**config.mk**
```make
export PLATFORM = asap7
export DESIGN_NAME = alu_host_if_flat
export DESIGN_NICKNAME = d
export VERILOG_FILES = /design/src/rtl/alu_host_pkg.sv /design/src/rtl/alu_host_if_if.sv /design/src/rtl/alu_host_sync.sv /design/src/rtl/alu_host_if.sv /design/src/flat_wrapper.sv
export SDC_FILE = /design/constraint.sdc
export NUM_CORES = 1
export LEC_CHECK = 0
export ABC_AREA = 1
export BUFFER_PORTS_ARGS = -buffer_cell BUFx2_ASAP7_75t_R
export CORE_MARGIN = 1
export CORE_UTILIZATION = 55
export CORNER = TC
export CTS_BUF_LIST = BUFx4_ASAP7_75t_R
export DETAILED_ROUTE_END_ITERATION = 10
export PLACE_DENSITY = 0.84
export SETUP_SLACK_MARGIN = 2.0
export SLEW_MARGIN = 20
export SYNTH_ARGS = -nofsm -noshare
export SYNTH_HDL_FRONTEND = slang
export SYNTH_SLANG_ARGS = --single-unit
```
**constraint.sdc**
```tcl
# times in ps, capacitances in fF
create_clock -name clk -period 610 [get_ports clk]
set_input_delay 0 -clock clk [delete_from_list [all_inputs] [get_ports clk]]
set_output_delay 0 -clock clk [all_outputs]
set_load 1 [all_outputs]
```
**src/rtl/alu_host_pkg.sv**
```systemverilog
`default_nettype none
// ============================================================================
// Module      : alu_host_pkg
// Description : Shared types and constants for the ALU pin-side host interface.
// Revision    : 1.0
// ============================================================================
package alu_host_pkg;

    typedef enum logic [2:0] {
        IDLE  = 3'd0,
        GET_A = 3'd1,
        GET_B = 3'd2,
        ISSUE = 3'd3,
        WAIT  = 3'd4,
        DONE  = 3'd5
    } state_t;

    localparam logic [3:0] OP_ADD = 4'd0;
    localparam logic [3:0] OP_SUB = 4'd1;
    localparam logic [3:0] OP_AND = 4'd2;
    localparam logic [3:0] OP_OR  = 4'd3;
    localparam logic [3:0] OP_XOR = 4'd4;
    localparam logic [3:0] OP_SHL = 4'd5;
    localparam logic [3:0] OP_SHR = 4'd6;
    localparam logic [3:0] OP_NOT = 4'd8;

    // Z and N together cannot come out of the core, so this marks a timeout
    localparam logic [7:0] ERR_RESULT = 8'hEE;
    localparam logic [3:0] ERR_FLAGS  = 4'hF;

    localparam logic [7:0] UIO_OE = 8'hFC;

    localparam int UIO_STROBE_BIT = 0;
    localparam int UIO_ABORT_BIT  = 1;
    localparam int UIO_BUSY_BIT   = 2;
    localparam int UIO_VALID_BIT  = 3;
    localparam int UIO_FLAGS_LSB  = 4;
    localparam int OPC_UNARY_BIT  = 7;

endpackage
`default_nettype wire

```
**src/rtl/alu_host_if_if.sv**
```systemverilog
`default_nettype none
// ============================================================================
// Module      : alu_host_if_if
// Description : Start/done handshake bundle between host block and ALU core.
// Revision    : 1.0
// ============================================================================
interface alu_host_if_if;
    logic [3:0] alu_op;
    logic [7:0] alu_a;
    logic [7:0] alu_b;
    logic       alu_start;
    logic       alu_done;
    logic [7:0] alu_y;
    logic [3:0] alu_flags;

    modport master (
        output alu_op, alu_a, alu_b, alu_start,
        input  alu_done, alu_y, alu_flags
    );

    modport slave (
        input  alu_op, alu_a, alu_b, alu_start,
        output alu_done, alu_y, alu_flags
    );
endinterface
`default_nettype wire

```
**src/rtl/alu_host_sync.sv**
```systemverilog
`default_nettype none
// ============================================================================
// Module      : alu_host_sync
// Description : 2-FF pad synchronizer with enable, level and rising-edge out.
// Revision    : 1.0
// ============================================================================
module alu_host_sync (
    input  wire logic clk,
    input  wire logic rst_n,
    input  wire logic ena,
    input  wire logic d,
    output logic      level,
    output logic      rise
);
    logic r_meta;
    logic r_sync;
    logic r_prev;

    always_ff @(posedge clk or negedge rst_n) begin
        if (!rst_n) begin
            r_meta <= 1'b0;
            r_sync <= 1'b0;
            r_prev <= 1'b0;
        end else if (ena) begin
            r_meta <= d;
            r_sync <= r_meta;
            r_prev <= r_sync;
        end
    end

    assign level = r_sync;
    assign rise  = r_sync & ~r_prev;
endmodule
`default_nettype wire

```
**src/rtl/alu_host_if.sv**
```systemverilog
`default_nettype none
// ============================================================================
// Module      : alu_host_if
// Description : Collects opcode/A/B bytes from pads, issues them to the ALU
//               core and holds the result and flags on the output pins.
// Revision    : 1.0
// ============================================================================
module alu_host_if
    import alu_host_pkg::*;
#(
    parameter int ALU_TIMEOUT = 15
) (
    input  wire logic       clk,
    input  wire logic       rst_n,
    input  wire logic       ena,
    input  wire logic [7:0] ui_in,
    input  wire logic [7:0] uio_in,
    output logic      [7:0] uo_out,
    output logic      [7:0] uio_out,
    output logic      [7:0] uio_oe,
    alu_host_if_if.master   alu
);
    localparam int CNT_W = $clog2(ALU_TIMEOUT + 1);

    state_t           r_state, w_state_nx;
    logic [3:0]       r_op, w_op_nx;
    logic [7:0]       r_a, w_a_nx;
    logic [7:0]       r_b, w_b_nx;
    logic             r_unary, w_unary_nx;
    logic [7:0]       r_result, w_result_nx;
    logic [3:0]       r_flags, w_flags_nx;
    logic             r_valid, w_valid_nx;
    logic [CNT_W-1:0] r_cnt, w_cnt_nx, w_cnt_inc;
    logic             w_strobe_rise, w_strobe_level;
    logic             w_abort_level, w_abort_rise;
    logic             w_busy;
    logic             w_unused_sig;

    assign w_unused_sig = &{1'b0, uio_in[7:2], w_strobe_level, w_abort_rise};

    alu_host_sync u_sync_strobe (
        .clk   (clk),
        .rst_n (rst_n),
        .ena   (ena),
        .d     (uio_in[UIO_STROBE_BIT]),
        .level (w_strobe_level),
        .rise  (w_strobe_rise)
    );

    alu_host_sync u_sync_abort (
        .clk   (clk),
        .rst_n (rst_n),
        .ena   (ena),
        .d     (uio_in[UIO_ABORT_BIT]),
        .level (w_abort_level),
        .rise  (w_abort_rise)
    );

    assign w_cnt_inc = r_cnt + CNT_W'(1);

    always_comb begin
        w_state_nx  = r_state;
        w_op_nx     = r_op;
        w_a_nx      = r_a;
        w_b_nx      = r_b;
        w_unary_nx  = r_unary;
        w_result_nx = r_result;
        w_flags_nx  = r_flags;
        w_valid_nx  = r_valid;
        w_cnt_nx    = r_cnt;
        if (w_abort_level) begin
            w_state_nx  = IDLE;
            w_valid_nx  = 1'b0;
            w_result_nx = 8'h00;
            w_flags_nx  = 4'h0;
        end else begin
            case (r_state)
                IDLE, DONE: begin
                    if (w_strobe_rise) begin
                        w_op_nx    = ui_in[3:0];
                        w_unary_nx = ui_in[OPC_UNARY_BIT];
                        if (ui_in[OPC_UNARY_BIT]) begin
                            w_b_nx = 8'h00;
                        end
                        w_valid_nx = 1'b0;
                        w_state_nx = GET_A;
                    end
                end
                GET_A: begin
                    if (w_strobe_rise) begin
                        w_a_nx     = ui_in;
                        w_state_nx = r_unary ? ISSUE : GET_B;
                    end
                end
                GET_B: begin
                    if (w_strobe_rise) begin
                        w_b_nx     = ui_in;
                        w_state_nx = ISSUE;
                    end
                end
                ISSUE: begin
                    w_cnt_nx   = '0;
                    w_state_nx = WAIT;
                end
                WAIT: begin
                    w_cnt_nx = w_cnt_inc;
                    // a done pulse on the timeout edge still delivers the real result
                    if (alu.alu_done) begin
                        w_result_nx = alu.alu_y;
                        w_flags_nx  = alu.alu_flags;
                        w_valid_nx  = 1'b1;
                        w_state_nx  = DONE;
                    end else if (w_cnt_inc == CNT_W'(ALU_TIMEOUT)) begin
                        w_result_nx = ERR_RESULT;
                        w_flags_nx  = ERR_FLAGS;
                        w_valid_nx  = 1'b1;
                        w_state_nx  = DONE;
                    end
                end
                default: w_state_nx = IDLE;
            endcase
        end
    end

    always_ff @(posedge clk or negedge rst_n) begin
        if (!rst_n) begin
            r_state  <= IDLE;
            r_op     <= 4'h0;
            r_a      <= 8'h00;
            r_b      <= 8'h00;
            r_unary  <= 1'b0;
            r_result <= 8'h00;
            r_flags  <= 4'h0;
            r_valid  <= 1'b0;
            r_cnt    <= '0;
        end else if (ena) begin
            r_state  <= w_state_nx;
            r_op     <= w_op_nx;
            r_a      <= w_a_nx;
            r_b      <= w_b_nx;
            r_unary  <= w_unary_nx;
            r_result <= w_result_nx;
            r_flags  <= w_flags_nx;
            r_valid  <= w_valid_nx;
            r_cnt    <= w_cnt_nx;
        end
    end

    assign w_busy        = (r_state == ISSUE) || (r_state == WAIT);
    assign alu.alu_start = (r_state == ISSUE);
    assign alu.alu_op    = r_op;
    assign alu.alu_a     = r_a;
    assign alu.alu_b     = r_b;
    assign uo_out        = r_result;
    assign uio_oe        = UIO_OE;

    always_comb begin
        uio_out                         = 8'h00;
        uio_out[UIO_FLAGS_LSB +: 4]     = r_flags;
        uio_out[UIO_VALID_BIT]          = r_valid;
        uio_out[UIO_BUSY_BIT]           = w_busy;
    end
endmodule
`default_nettype wire

```
**src/flat_wrapper.sv**
```systemverilog
// flat-port wrapper written by rule: the top's interface ports become plain ports
module alu_host_if_flat import alu_host_pkg::*;
#(
    parameter int ALU_TIMEOUT = 15
)
  (clk, rst_n, ena, ui_in, uio_in, uo_out, uio_out, uio_oe, alu_alu_op, alu_alu_a, alu_alu_b, alu_alu_start, alu_alu_done, alu_alu_y, alu_alu_flags);
  alu_host_if_if alu_i ();
  input  wire logic clk;
  input  wire logic rst_n;
  input  wire logic ena;
  input  wire logic [7:0] ui_in;
  input  wire logic [7:0] uio_in;
  output logic      [7:0] uo_out;
  output logic      [7:0] uio_out;
  output logic      [7:0] uio_oe;
  output wire logic [$bits(alu_i.alu_op)-1:0] alu_alu_op;
  output wire logic [$bits(alu_i.alu_a)-1:0] alu_alu_a;
  output wire logic [$bits(alu_i.alu_b)-1:0] alu_alu_b;
  output wire logic [$bits(alu_i.alu_start)-1:0] alu_alu_start;
  input wire logic [$bits(alu_i.alu_done)-1:0] alu_alu_done;
  input wire logic [$bits(alu_i.alu_y)-1:0] alu_alu_y;
  input wire logic [$bits(alu_i.alu_flags)-1:0] alu_alu_flags;
  assign alu_alu_op = alu_i.alu_op;
  assign alu_alu_a = alu_i.alu_a;
  assign alu_alu_b = alu_i.alu_b;
  assign alu_alu_start = alu_i.alu_start;
  assign alu_i.alu_done = alu_alu_done;
  assign alu_i.alu_y = alu_alu_y;
  assign alu_i.alu_flags = alu_alu_flags;
  alu_host_if #(.ALU_TIMEOUT(ALU_TIMEOUT)) u_core (.clk(clk), .rst_n(rst_n), .ena(ena), .ui_in(ui_in), .uio_in(uio_in), .uo_out(uo_out), .uio_out(uio_out), .uio_oe(uio_oe), .alu(alu_i));
endmodule
```
==> results.tsv, run 1 <==
stage	metric	value	unit
synth	Seq/Total Area, Yosys	45.3	%
layout	Fillers	339	
clock_network	# resized after CTS	0	
clock_network	CTS tree	done	
synth	Avg Inst Size Synth	0.133	sq um
worst_setup_path	Startpoint Class	flip-flop	
sta	Fmax achieved	2.67	GHz
worst_setup_path	WP depth	6	
worst_setup_path	CP Max Fanout	24	
synth	Compound-Gate Fraction of Synth Area	20.3	%
route	vias per cell	5.72	
die	core area	67.4	sq um
sta	Sum Neg Setup Slack	0	ps
worst_setup_path	Reg2Reg Setup Slack	235	ps
route	WL M3	373	um
synth	largest family of logic cells by synthesized area	simple AND/OR/NAND/NOR gates	
route	initial drt markers	58	
route	M4 WL	58	um
worst_setup_path	R2R depth	6	
power	Switching Fraction	40.9	%
die	initial core utilization	57.1	%
global_routing	gr ovfl total	0	
synth	Yosys cell types	24	
clock_network	Num Clock Sinks	46	
worst_setup_path	crit path from	u_core.u_sync_abort.level	
route	wire length on M2	253	um
worst_setup_path	Critical Path End	u_core.r_flags[2]	
synth	Synth Flop Type	DFFASRHQNx1	
placement	RePlAce Congestion	0.526	
die	I/O Pins	77	
layout	sequential cell area	17.4	sq um
die	Die X	10.4	um
global_routing	first-pass GRT wire length	1210	um
synth	post-synthesis adder-cell area fraction	0	%
sta	Worst-Margin Slew	206	ps
route	DRT Pass-1 Iters	3	
route	routed vias	2901	
sta	final hold vios	0	
power	Sequential Power Share	39.8	%
power	Overall Power	0.000390	W
route	Avg WL per Cell	1.43	um
worst_setup_path	Crit path max-delay family	flip-flops	
route	Routed WL	724	um
global_routing	largest net degree at the start of global routing	47	
sta	Slew headroom	35.7	%
worst_setup_path	CP Buf/Inv Count	1	
global_routing	Total Routing Usage GR	8.50	%
synth	FFs w/ async S/R, synth	100	%
status	outcome	finished clean	
die	die area	107	sq um
worst_setup_path	Most Frequent Cell on Critical Path	NOR2x1	
worst_setup_path	Critical Path Max Stage Delay	144	ps
sta	fin crit period	375	ps
worst_setup_path	Worst path slowest cell	DFFASRHQNx1	
layout	NumNets Final	478	
die	Die H	10.4	um
global_routing	number of global-route vias before repair	2796	
placement	PortBufs	60	
power	VDD IR-drop max	0.00179	V
die	# rows	30	
worst_setup_path	worst r2r src	u_core.u_sync_abort.level	
sta	period utilisation layout	61.4	%
placement	DP HPWL	495	um
layout	Area Overhead vs Synth	29.4	%
power	Leakage	32.0	nW
clock_network	# H-tree levels	2	
worst_setup_path	FF-to-FF End	u_core.r_flags[2]	
sta	final slew viol count	0	
synth	simple-gate share of the synthesized area	21.2	%
sta	Finish-stage setup viols	0	
worst_setup_path	Crit path required time	652	ps
sta	Final Skew	4.21	ps
power	combinational cell fraction of total power	48.0	%
synth	Yosys reg bits	46	
power	Net Sw Power	0.000159	W
synth	Post-Syn Area	38.5	sq um
power	part of the power in the clock network	12.2	%
worst_setup_path	critical path, cell by cell	INVx3 > NOR2x1 > OAI21x1 > NAND2x2 > NOR2x1 > AOI21x1	
clock_network	Num CTS Buffers	5	
layout	multi-input logic area	16.0	sq um
layout	share of layout cells above drive strength 1	33.1	%
clock_network	clk buf depth	2	
worst_setup_path	CP Class	flip-flop to flip-flop	
worst_setup_path	WP data arrival	417	ps
power	internal power	0.000230	W
synth	Gate Count Post-Synth	290	
clock_network	CTS clock-pin slew for the worst setup and hold paths	27	ps
route	DRC	0	
layout	final antenna diode count	0	
run	Max-Cap Viols	0	
clock_network	root buf cell	BUFx4	
clock_network	worst skew pair latency	58	ps
sta	RSZ-0062 raised after global routing	false	
route	Final ANT Viol Nets	0	
synth	post-synthesis xor/xnor area fraction	0	%
hold_path	min-delay worst type	input port to flip-flop	
synth	yosys warns	1	
worst_setup_path	Setup crit end kind	flip-flop	
power	PD cells	7830	nW/um^2
-- worst min-delay path by stage --
stage              start                    endpoint  slack, ps  cells past startpoint
2_1_floorplan      rst_n         u_core.alu.alu_a[0]        -21                      0
3_3_place_gp   uio_in[1]  u_core.u_sync_abort.r_meta         24                      2
3_5_place_dp   uio_in[1]  u_core.u_sync_abort.r_meta         24                      2
4_1_cts         ui_in[7]         u_core.alu.alu_b[7]          3                      5
5_1_grt         ui_in[7]         u_core.alu.alu_b[7]          6                      5
6_report        ui_in[7]         u_core.alu.alu_b[7]          5                      5
-- tightest hold or removal path: stages --
cell and delay, ps:
BUFx2 15, BUFx2 17, INVx1 18, OR3x1 22
OAI21x1 7
-- power by group through the flow --
stage	Clock, W	Combinational (W)	Sequential, W
4_1_cts	0.0000486	0.000187	0.000155
2_1_floorplan	0	0.000143	0.000150
3_5_place_dp	0	0.000179	0.000158
3_3_place_gp	0	0.000177	0.000157
5_1_grt	0.0000508	0.000197	0.000157
6_report	0.0000477	0.000187	0.000155
-- registers in the layout, summed over array words and instances, names as in the netlist --
| name | cells |
|---|---|
| u_core.u_sync_abort.r_meta | 1 |
| u_core.alu.alu_a | 8 |
| u_core.uo_out | 8 |
| u_core.u_sync_strobe.r_meta | 1 |
| u_core.r_flags | 4 |
| u_core.r_state | 3 |
| u_core.r_unary | 1 |
| u_core.u_sync_strobe.level | 1 |
| u_core.u_sync_abort.level | 1 |
| u_core.u_sync_strobe.r_prev | 1 |
| u_core.alu.alu_b | 8 |
| u_core.alu.alu_op | 4 |
| u_core.r_valid | 1 |
| u_core.r_cnt | 4 |
-- final cells by class --
class | count | share of cell area (%)
Clock buffer | 5 | 1.02
Clock inverter | 3 | 0.498
Inverter | 62 | 5.68
Multi-Input combinational cell | 157 | 32.1
Sequential cell | 46 | 35.0
Tap cell | 60 | 3.51
Tie cell | 56 | 4.92
Timing Repair Buffer | 118 | 17.3
-- through the flow --
stage / worst slack [ps] / area (sq um) / instances / hold WS, ps / utilization [%]
2_1_floorplan: 360 / 40.8 / 344 / -21.2 / -
3_3_place_gp: 239 / 44.8 / 441 / 23.6 / 66.5
3_5_place_dp: 237 / 44.8 / 441 / 23.9 / 66.5
4_1_cts: 239 / 49.8 / 507 / 2.63 / 73.9
5_1_grt: 222 / 49.8 / 507 / 6.46 / 73.9
6_report: 235 / 49.8 / 507 / 5.36 / 73.9
-- cells by family (layout without fill, tap and decap cells) --
family,Yosys count,in the layout
buffers and inverters,85,188
AND/OR/NAND/NOR,83,83
AO/OA/AOI/OAI,74,74
flip-flops,46,46
other,2,56
-- layout by cell type, fill, tap and decap left out, drive strengths merged, types with 2 or more instances in the layout --
cell,netlist,routed
BUF,23,123
INV,62,65
TIEHI,1,52
DFFASRHQN,46,46
OAI21,38,38
NOR2,32,32
NAND2,31,31
AO21,26,26
OR3,10,10
OA21,6,6
NAND3,5,5
TIELO,1,4
AOI21,3,3
AND2,2,2
-- synthesized netlist by cell type, types with 2 or more instances --
cell / n / area [sq um]
BUFx6f: 6 / 0.875
NOR2x1: 29 / 2.54
INVx2: 4 / 0.233
NAND2x2: 4 / 0.583
INVx1: 56 / 2.45
AND2x2: 2 / 0.175
NAND3x1: 5 / 0.802
OA21x2: 6 / 0.612
INVx3: 2 / 0.146
AO21x1: 26 / 2.27
DFFASRHQNx1: 46 / 17.4
NAND2x1: 27 / 2.36
BUFx3: 3 / 0.262
AOI21x1: 3 / 0.350
OAI21x1: 38 / 4.43
NOR2x2: 3 / 0.437
BUFx2: 14 / 1.02
OR3x1: 10 / 0.875
-- what timing repair did --
item	4_1_cts	5_1_grt
endpoints found under the setup margin	0	0
hold buffers	58	0
setup buffers	0	0
endpoints found under the hold margin	88	0
-- per-layer routing --
layer	part of all wire [%]	GRT usage, %
M5	5.4	3.33
M4	8.0	2.60
M3	52	18.1
M7	0	0
M6	0	0
M2	35	17.4
No activity file was read; power rests on OpenSTA's default activity.
==> inputs of run 2 (changes only) <==
--- a/config.mk
+++ b/config.mk
@@ -8,11 +8,11 @@
 export ABC_AREA = 1
 export BUFFER_PORTS_ARGS = -buffer_cell BUFx2_ASAP7_75t_R
 export CORE_MARGIN = 1
-export CORE_UTILIZATION = 55
+export CORE_UTILIZATION = 50
 export CORNER = TC
 export CTS_BUF_LIST = BUFx4_ASAP7_75t_R
 export DETAILED_ROUTE_END_ITERATION = 10
-export PLACE_DENSITY = 0.84
+export PLACE_DENSITY = 0.81
 export SETUP_SLACK_MARGIN = 2.0
 export SLEW_MARGIN = 20
 export SYNTH_ARGS = -nofsm -noshare
==> constraint.sdc (replaced) <==
# times in ps, capacitances in fF
create_clock -name clk -period 310 [get_ports clk]
set_input_delay 0 -clock clk [delete_from_list [all_inputs] [get_ports clk]]
set_output_delay 0 -clock clk [all_outputs]
set_load 1 [all_outputs]
==> run 2 against run 1 <==
Cell count up 1.4%. Register-to-register slack got worse by 200 ps. Sequential power grew 93%. Highest routed layer unchanged. Critical endpoint unchanged. Critical path type unchanged.
==> results.tsv, run 2 (synthesis gave the netlist of run 1 again) <==
stage	metric	value	unit	change
hold_path	min-delay worst type	input port to flip-flop		
placement	DP Area	45.2	sq um	+0.98%
worst_setup_path	WP data arrival	311	ps	-106 ps
clock_network	root buf cell	BUFx4		
sta	Final Skew	3.45	ps	-0.760 ps
sta	Finish-stage setup viols	0		unchanged
layout	post-route cell area	50.2	sq um	+0.88%
route	DRC	0		unchanged
route	vias per cell	5.55		-3.0%
clock_network	# resized after CTS	0		unchanged
clock_network	clk buf depth	2		unchanged
die	core area	75.1	sq um	+12%
clock_network	CTS tree	done		
global_routing	number of global-route vias before repair	2880		+3.0%
layout	final antenna diode count	0		unchanged
global_routing	Total Routing Usage GR	8.26	%	-0.24 points
run	Max-Cap Viols	0		unchanged
layout	most frequent cells in the layout	BUFx2 (118), INVx1 (56), TIEHIx1 (52)		
global_routing	gr ovfl total	0		unchanged
clock_network	hold-fix buffer count after cts	58		unchanged
layout	most common cell after layout, fill and taps aside	BUFx2		
sta	Sum Neg Setup Slack	0	ps	unchanged
route	Avg WL per Cell	1.41	um	-1.1%
clock_network	Num Clock Sinks	46		unchanged
layout	share of layout cells above drive strength 1	33.6	%	+0.45 points
placement	PortBufs	60		unchanged
global_routing	first-pass GRT wire length	1240	um	+2.5%
sta	period utilisation layout	87.3	%	+26 points
power	PD cells	15300	nW/um^2	+96%
worst_setup_path	Crit path required time	350	ps	-302 ps
layout	post-route insts no fill	514		+1.4%
worst_setup_path	Setup crit end kind	flip-flop		
worst_setup_path	CP Max Fanout	24		unchanged
placement	DP HPWL	502	um	+1.3%
clock_network	worst skew pair latency	57	ps	about the same
placement	placed cell count	448		+1.6%
route	routed vias	2852		-1.7%
sta	Slew headroom	37.0	%	+1.3 points
route	initial drt markers	58		unchanged
layout	NumNets Final	481		+0.63%
die	Die H	10.8	um	+3.9%
placement	RePlAce Congestion	0.518		-1.5%
route	Final ANT Viol Nets	0		unchanged
sta	Worst-Margin Slew	202	ps	-4.14 ps
power	Leakage	32.6	nW	+1.8%
route	DRT Pass-1 Iters	3		unchanged
worst_setup_path	CP Class	flip-flop to flip-flop		
power	VDD IR-drop max	0.00457	V	+150%
sta	Fmax achieved	3.70	GHz	+38%
layout	Area Overhead vs Synth	30.5	%	
clock_network	# H-tree levels	2		unchanged
clock_network	post-CTS setup buffer count	0		unchanged
global_routing	largest net degree at the start of global routing	47		unchanged
status	outcome	finished clean		
die	# rows	32		+6.7%
die	die area	116	sq um	+8.0%
sta	final hold vios	0		unchanged
sta	RSZ-0062 raised after global routing	false		
route	Routed WL	726	um	+0.28%
die	I/O Pins	77		unchanged
worst_setup_path	Startpoint Class	flip-flop		
clock_network	CTS clock-pin slew for the worst setup and hold paths	28	ps	about the same
clock_network	Num CTS Buffers	5		unchanged
sta	final slew viol count	0		unchanged
die	Die X	10.8	um	+3.9%
die	initial core utilization	51.2	%	-5.9 points
sta	fin crit period	271	ps	-104 ps
run 2: worst max-delay path, stage by stage (launching register included):
cell and delay (ps):
DFFASRHQNx1 86, NAND2x2 27, NOR2x2 20, NOR2x2 17, NOR2x1 17, NAND2x2 14, BUFx6f 35, NOR2x1 19
AOI21x1 14
run 2: report_power, final:
part	total (W)	internal [W]	switching (W)
clock network	0.0000942	0.0000339	0.0000603
registers	0.000299	0.000257	0.0000419
logic	0.000375	0.000164	0.000211
run 2: per-layer routing:
metal	GRT usage (%)	wire, um
M7	0	0
M6	0	0
M5	2.72	35
M4	2.58	64
M3	18.0	376
M2	16.9	249
run 2: through the flow:
stage / util, % / hold slack (ps) / power, W / worst slack [ps]
floorplan: - / -21.2 / 0.000576 / 59.9
global placement: 60.2 / 23.6 / 0.000660 / 41.4
detailed placement: 60.2 / 24.2 / 0.000665 / 37.6
CTS: 66.9 / 1.89 / 0.000773 / 37.6
global route: 66.9 / 4.87 / 0.000802 / 25.8
finish: 66.9 / 3.89 / 0.000769 / 39.4
run 2: worst paths after layout:
kind	start	to	slack, ps	depth (start not counted)
worst max-delay path	u_core.r_state[0]	u_core.r_flags[2]	39	8
worst min-delay path	ui_in[7]	u_core.alu.alu_b[7]	4	5
worst max register to register	u_core.r_state[0]	u_core.r_flags[2]	39	8
worst min register to register	u_core.alu.alu_b[6]	u_core.alu.alu_b[6]	55	1
max in group asynchronous	rst_n	u_core.r_cnt[0]	261	3
min in group asynchronous	rst_n	u_core.alu.alu_a[6]	4	3
run 2: area by class of cell:
| type | count | area (sq um) |
|---|---|---|
| fill | 416 | 24.9 |
| sequential | 46 | 17.4 |
| multi-input combinational | 157 | 16.0 |
| timing repair buffer | 121 | 8.92 |
| inverter | 62 | 2.83 |
| tie | 56 | 2.45 |
| tap | 64 | 1.87 |
| clock buffer | 5 | 0.510 |
| clock inverter | 3 | 0.248 |
==> inputs of run 3 (changes only) <==
--- a/config.mk
+++ b/config.mk
@@ -12,6 +12,7 @@
 export CORNER = TC
 export CTS_BUF_LIST = BUFx4_ASAP7_75t_R
 export DETAILED_ROUTE_END_ITERATION = 10
+export MAX_ROUTING_LAYER = M5
 export PLACE_DENSITY = 0.81
 export SETUP_SLACK_MARGIN = 2.0
 export SLEW_MARGIN = 20
==> run 3 against run 2 <==
Non-clock buffer count stayed put. Critical path type unchanged. Setup slack worse by 1.7 ps. Fmax fell by 0.63%. Global-route usage rose by 2.6 points. Clock-buffer cell count is the same.
==> results.tsv, run 3 (synthesis gave the netlist of run 1 again) <==
stage	metric	value	unit	change
global_routing	number of global-route vias before repair	2830		-1.7%
layout	Area Overhead vs Synth	31.2	%	
layout	final antenna diode count	0		unchanged
layout	post-route insts no fill	514		unchanged
layout	most frequent cells in the layout	BUFx2 (118), INVx1 (56), TIEHIx1 (52)		
hold_path	HP Start	ui_in[7]		
worst_setup_path	WP data arrival	313	ps	+2 ps
layout	multi-input logic area	16.0	sq um	unchanged
worst_setup_path	critical path, cell by cell	NAND2x2 > NOR2x2 > NOR2x2 > NOR2x1 > NAND2x2 > BUFx6f > NOR2x1 > AOI21x1		
sta	final hold vios	0		unchanged
layout	share of layout cells above drive strength 1	33.6	%	unchanged
layout	NumNets Final	481		unchanged
power	internal power	0.000456	W	+0.22%
placement	placed cell count	448		unchanged
clock_network	Num CTS Buffers	5		unchanged
hold_path	min-delay worst type	input port to flip-flop		
power	VDD IR-drop max	0.00358	V	-21%
die	# rows	32		unchanged
clock_network	worst skew pair latency	59	ps	about the same
clock_network	Num Clock Sinks	46		unchanged
status	outcome	finished clean		
hold_path	Hold Path End	u_core.alu.alu_b[7]		
worst_setup_path	CP Class	flip-flop to flip-flop		
route	vias per cell	5.65		+1.9%
worst_setup_path	CP Max Fanout	24		unchanged
power	Net Sw Power	0.000320	W	+2.2%
sta	Final Skew	4.02	ps	+0.576 ps
sta	Slew headroom	36.2	%	-0.72 points
placement	PortBufs	60		unchanged
die	core area	75.1	sq um	unchanged
power	Switching Fraction	41.2	%	+0.46 points
worst_setup_path	worst r2r src	u_core.r_state[0]		
global_routing	largest net degree at the start of global routing	47		unchanged
route	WL M3	380	um	+1.1%
hold_path	hold-critical path depth	5		unchanged
clock_network	root buf cell	BUFx4		
worst_setup_path	Worst path slowest cell	DFFASRHQNx1		
die	Die H	10.8	um	unchanged
die	I/O Pins	77		unchanged
layout	Fillers	422		+1.4%
power	PD cells	15400	nW/um^2	+0.51%
route	wire length on M2	257	um	+3.2%
power	part of the power in the clock network	12.9	%	+0.6 points
clock_network	post-CTS setup buffer count	0		unchanged
power	Leakage	32.7	nW	+0.20%
clock_network	hold-fix buffer count after cts	58		unchanged
sta	Finish-stage setup viols	0		unchanged
clock_network	clk buf depth	2		unchanged
sta	Sum Neg Setup Slack	0	ps	unchanged
die	die area	116	sq um	unchanged
placement	RePlAce Congestion	0.530		+2.4%
global_routing	first-pass GRT wire length	1260	um	+1.6%
route	DRT Pass-1 Iters	2		-1
sta	Fmax achieved	3.67	GHz	-0.63%
worst_setup_path	Startpoint Class	flip-flop		
global_routing	Total Routing Usage GR	10.8	%	+2.6 points
clock_network	# H-tree levels	2		unchanged
clock_network	CTS clock-pin slew for the worst setup and hold paths	28	ps	about the same
power	combinational cell fraction of total power	48.6	%	-0.2 points
placement	DP HPWL	508	um	+1.2%
worst_setup_path	R2R depth	8		unchanged
worst_setup_path	Crit path required time	351	ps	about the same
sta	RSZ-0062 raised after global routing	false		
global_routing	gr ovfl total	0		unchanged
layout	post-route cell area	50.5	sq um	+0.49%
die	Die X	10.8	um	unchanged
route	Avg WL per Cell	1.45	um	+2.8%
power	Sequential Power Share	38.5	%	-0.4 points
run	Max-Cap Viols	0		unchanged
sta	Worst-Margin Slew	204	ps	+2.30 ps
worst_setup_path	Critical Path Max Stage Delay	87	ps	about the same
layout	sequential cell area	17.4	sq um	unchanged
sta	fin crit period	272	ps	+1.71 ps
route	DRC	0		unchanged
placement	DP Area	45.2	sq um	unchanged
clock_network	# resized after CTS	0		unchanged
sta	final slew viol count	0		unchanged
route	Final ANT Viol Nets	0		unchanged
worst_setup_path	Reg2Reg Setup Slack	38	ps	-2 ps
route	routed vias	2906		+1.9%
layout	most common cell after layout, fill and taps aside	BUFx2		
worst_setup_path	FF-to-FF End	u_core.r_flags[2]		
die	initial core utilization	51.2	%	unchanged
sta	period utilisation layout	87.8	%	+0.55 points
route	Routed WL	746	um	+2.8%
route	M4 WL	71	um	+11%
worst_setup_path	Setup crit end kind	flip-flop		
route	initial drt markers	58		unchanged
clock_network	CTS tree	done		
run 3: changes by cell type in the layout (fill, tap and decap cells not counted):
| cell | before | now |
|---|---|---|
| CKINVDCx5p33 | 0 | 1 |
| INVx2 | 5 | 4 |
| INVx3 | 3 | 2 |
| INVx4 | 0 | 2 |
| INVx6 | 1 | 0 |
run 3: how the worst max path moves through the flow:
stage	startpoint	endpoint	slack, ps	cells past startpoint
after detailed placement	u_core.r_state[0]	u_core.r_flags[2]	35	8
after global placement	u_core.r_state[0]	u_core.r_flags[2]	41	8
after global routing	u_core.r_state[0]	u_core.r_flags[2]	25	8
final	u_core.r_state[0]	u_core.r_flags[2]	38	8
after CTS	u_core.r_state[0]	u_core.r_flags[2]	36	8
after floorplan	u_core.r_state[0]	u_core.r_flags[0]	60	8
run 3: area by class of cell:
type                            count  area share, %
Tie cell                           56           4.85
Tap cell                           64           3.70
Sequential cell                    46           34.5
Multi-Input combinational cell    157           31.6
Clock buffer                        5           1.01
Timing Repair Buffer              121           17.7
Clock inverter                      3          0.982
Inverter                           62           5.60
run 3: critical path, delay by kind of cell, from the launching register on:
family                 cells  cell delay, ps
flip-flops                 1              87
buffers and inverters      1              35
AO/OA/AOI/OAI              1              15
AND/OR/NAND/NOR            6             115
run 3: power groups by stage:
stage	combinational [W]	sequential, W	clock, W
2_1_floorplan	0.000282	0.000294	0
3_3_place_gp	0.000357	0.000303	0
3_5_place_dp	0.000361	0.000305	0
4_1_cts	0.000378	0.000299	0.000100
5_1_grt	0.000399	0.000303	0.000105
6_report	0.000378	0.000299	0.0000999
run 3: metrics by stage:
stage	hold WS [ps]	power (W)	utilization (%)	setup slack, ps
after global routing	2.98	0.000807	67.2	25.2
after global placement	23.6	0.000660	60.2	41.3
after CTS	1.99	0.000777	67.2	36.1
final	2.98	0.000776	67.2	37.7
after detailed placement	24.2	0.000666	60.2	35.2
after floorplan	-21.2	0.000576	-	59.9
run 3: metal layers:
layer	share of wire [%]	global-route usage, %
M2	34	17.6
M3	51	17.3
M6	0	-
M5	5.1	2.80
M4	9.5	2.76
M7	0	-
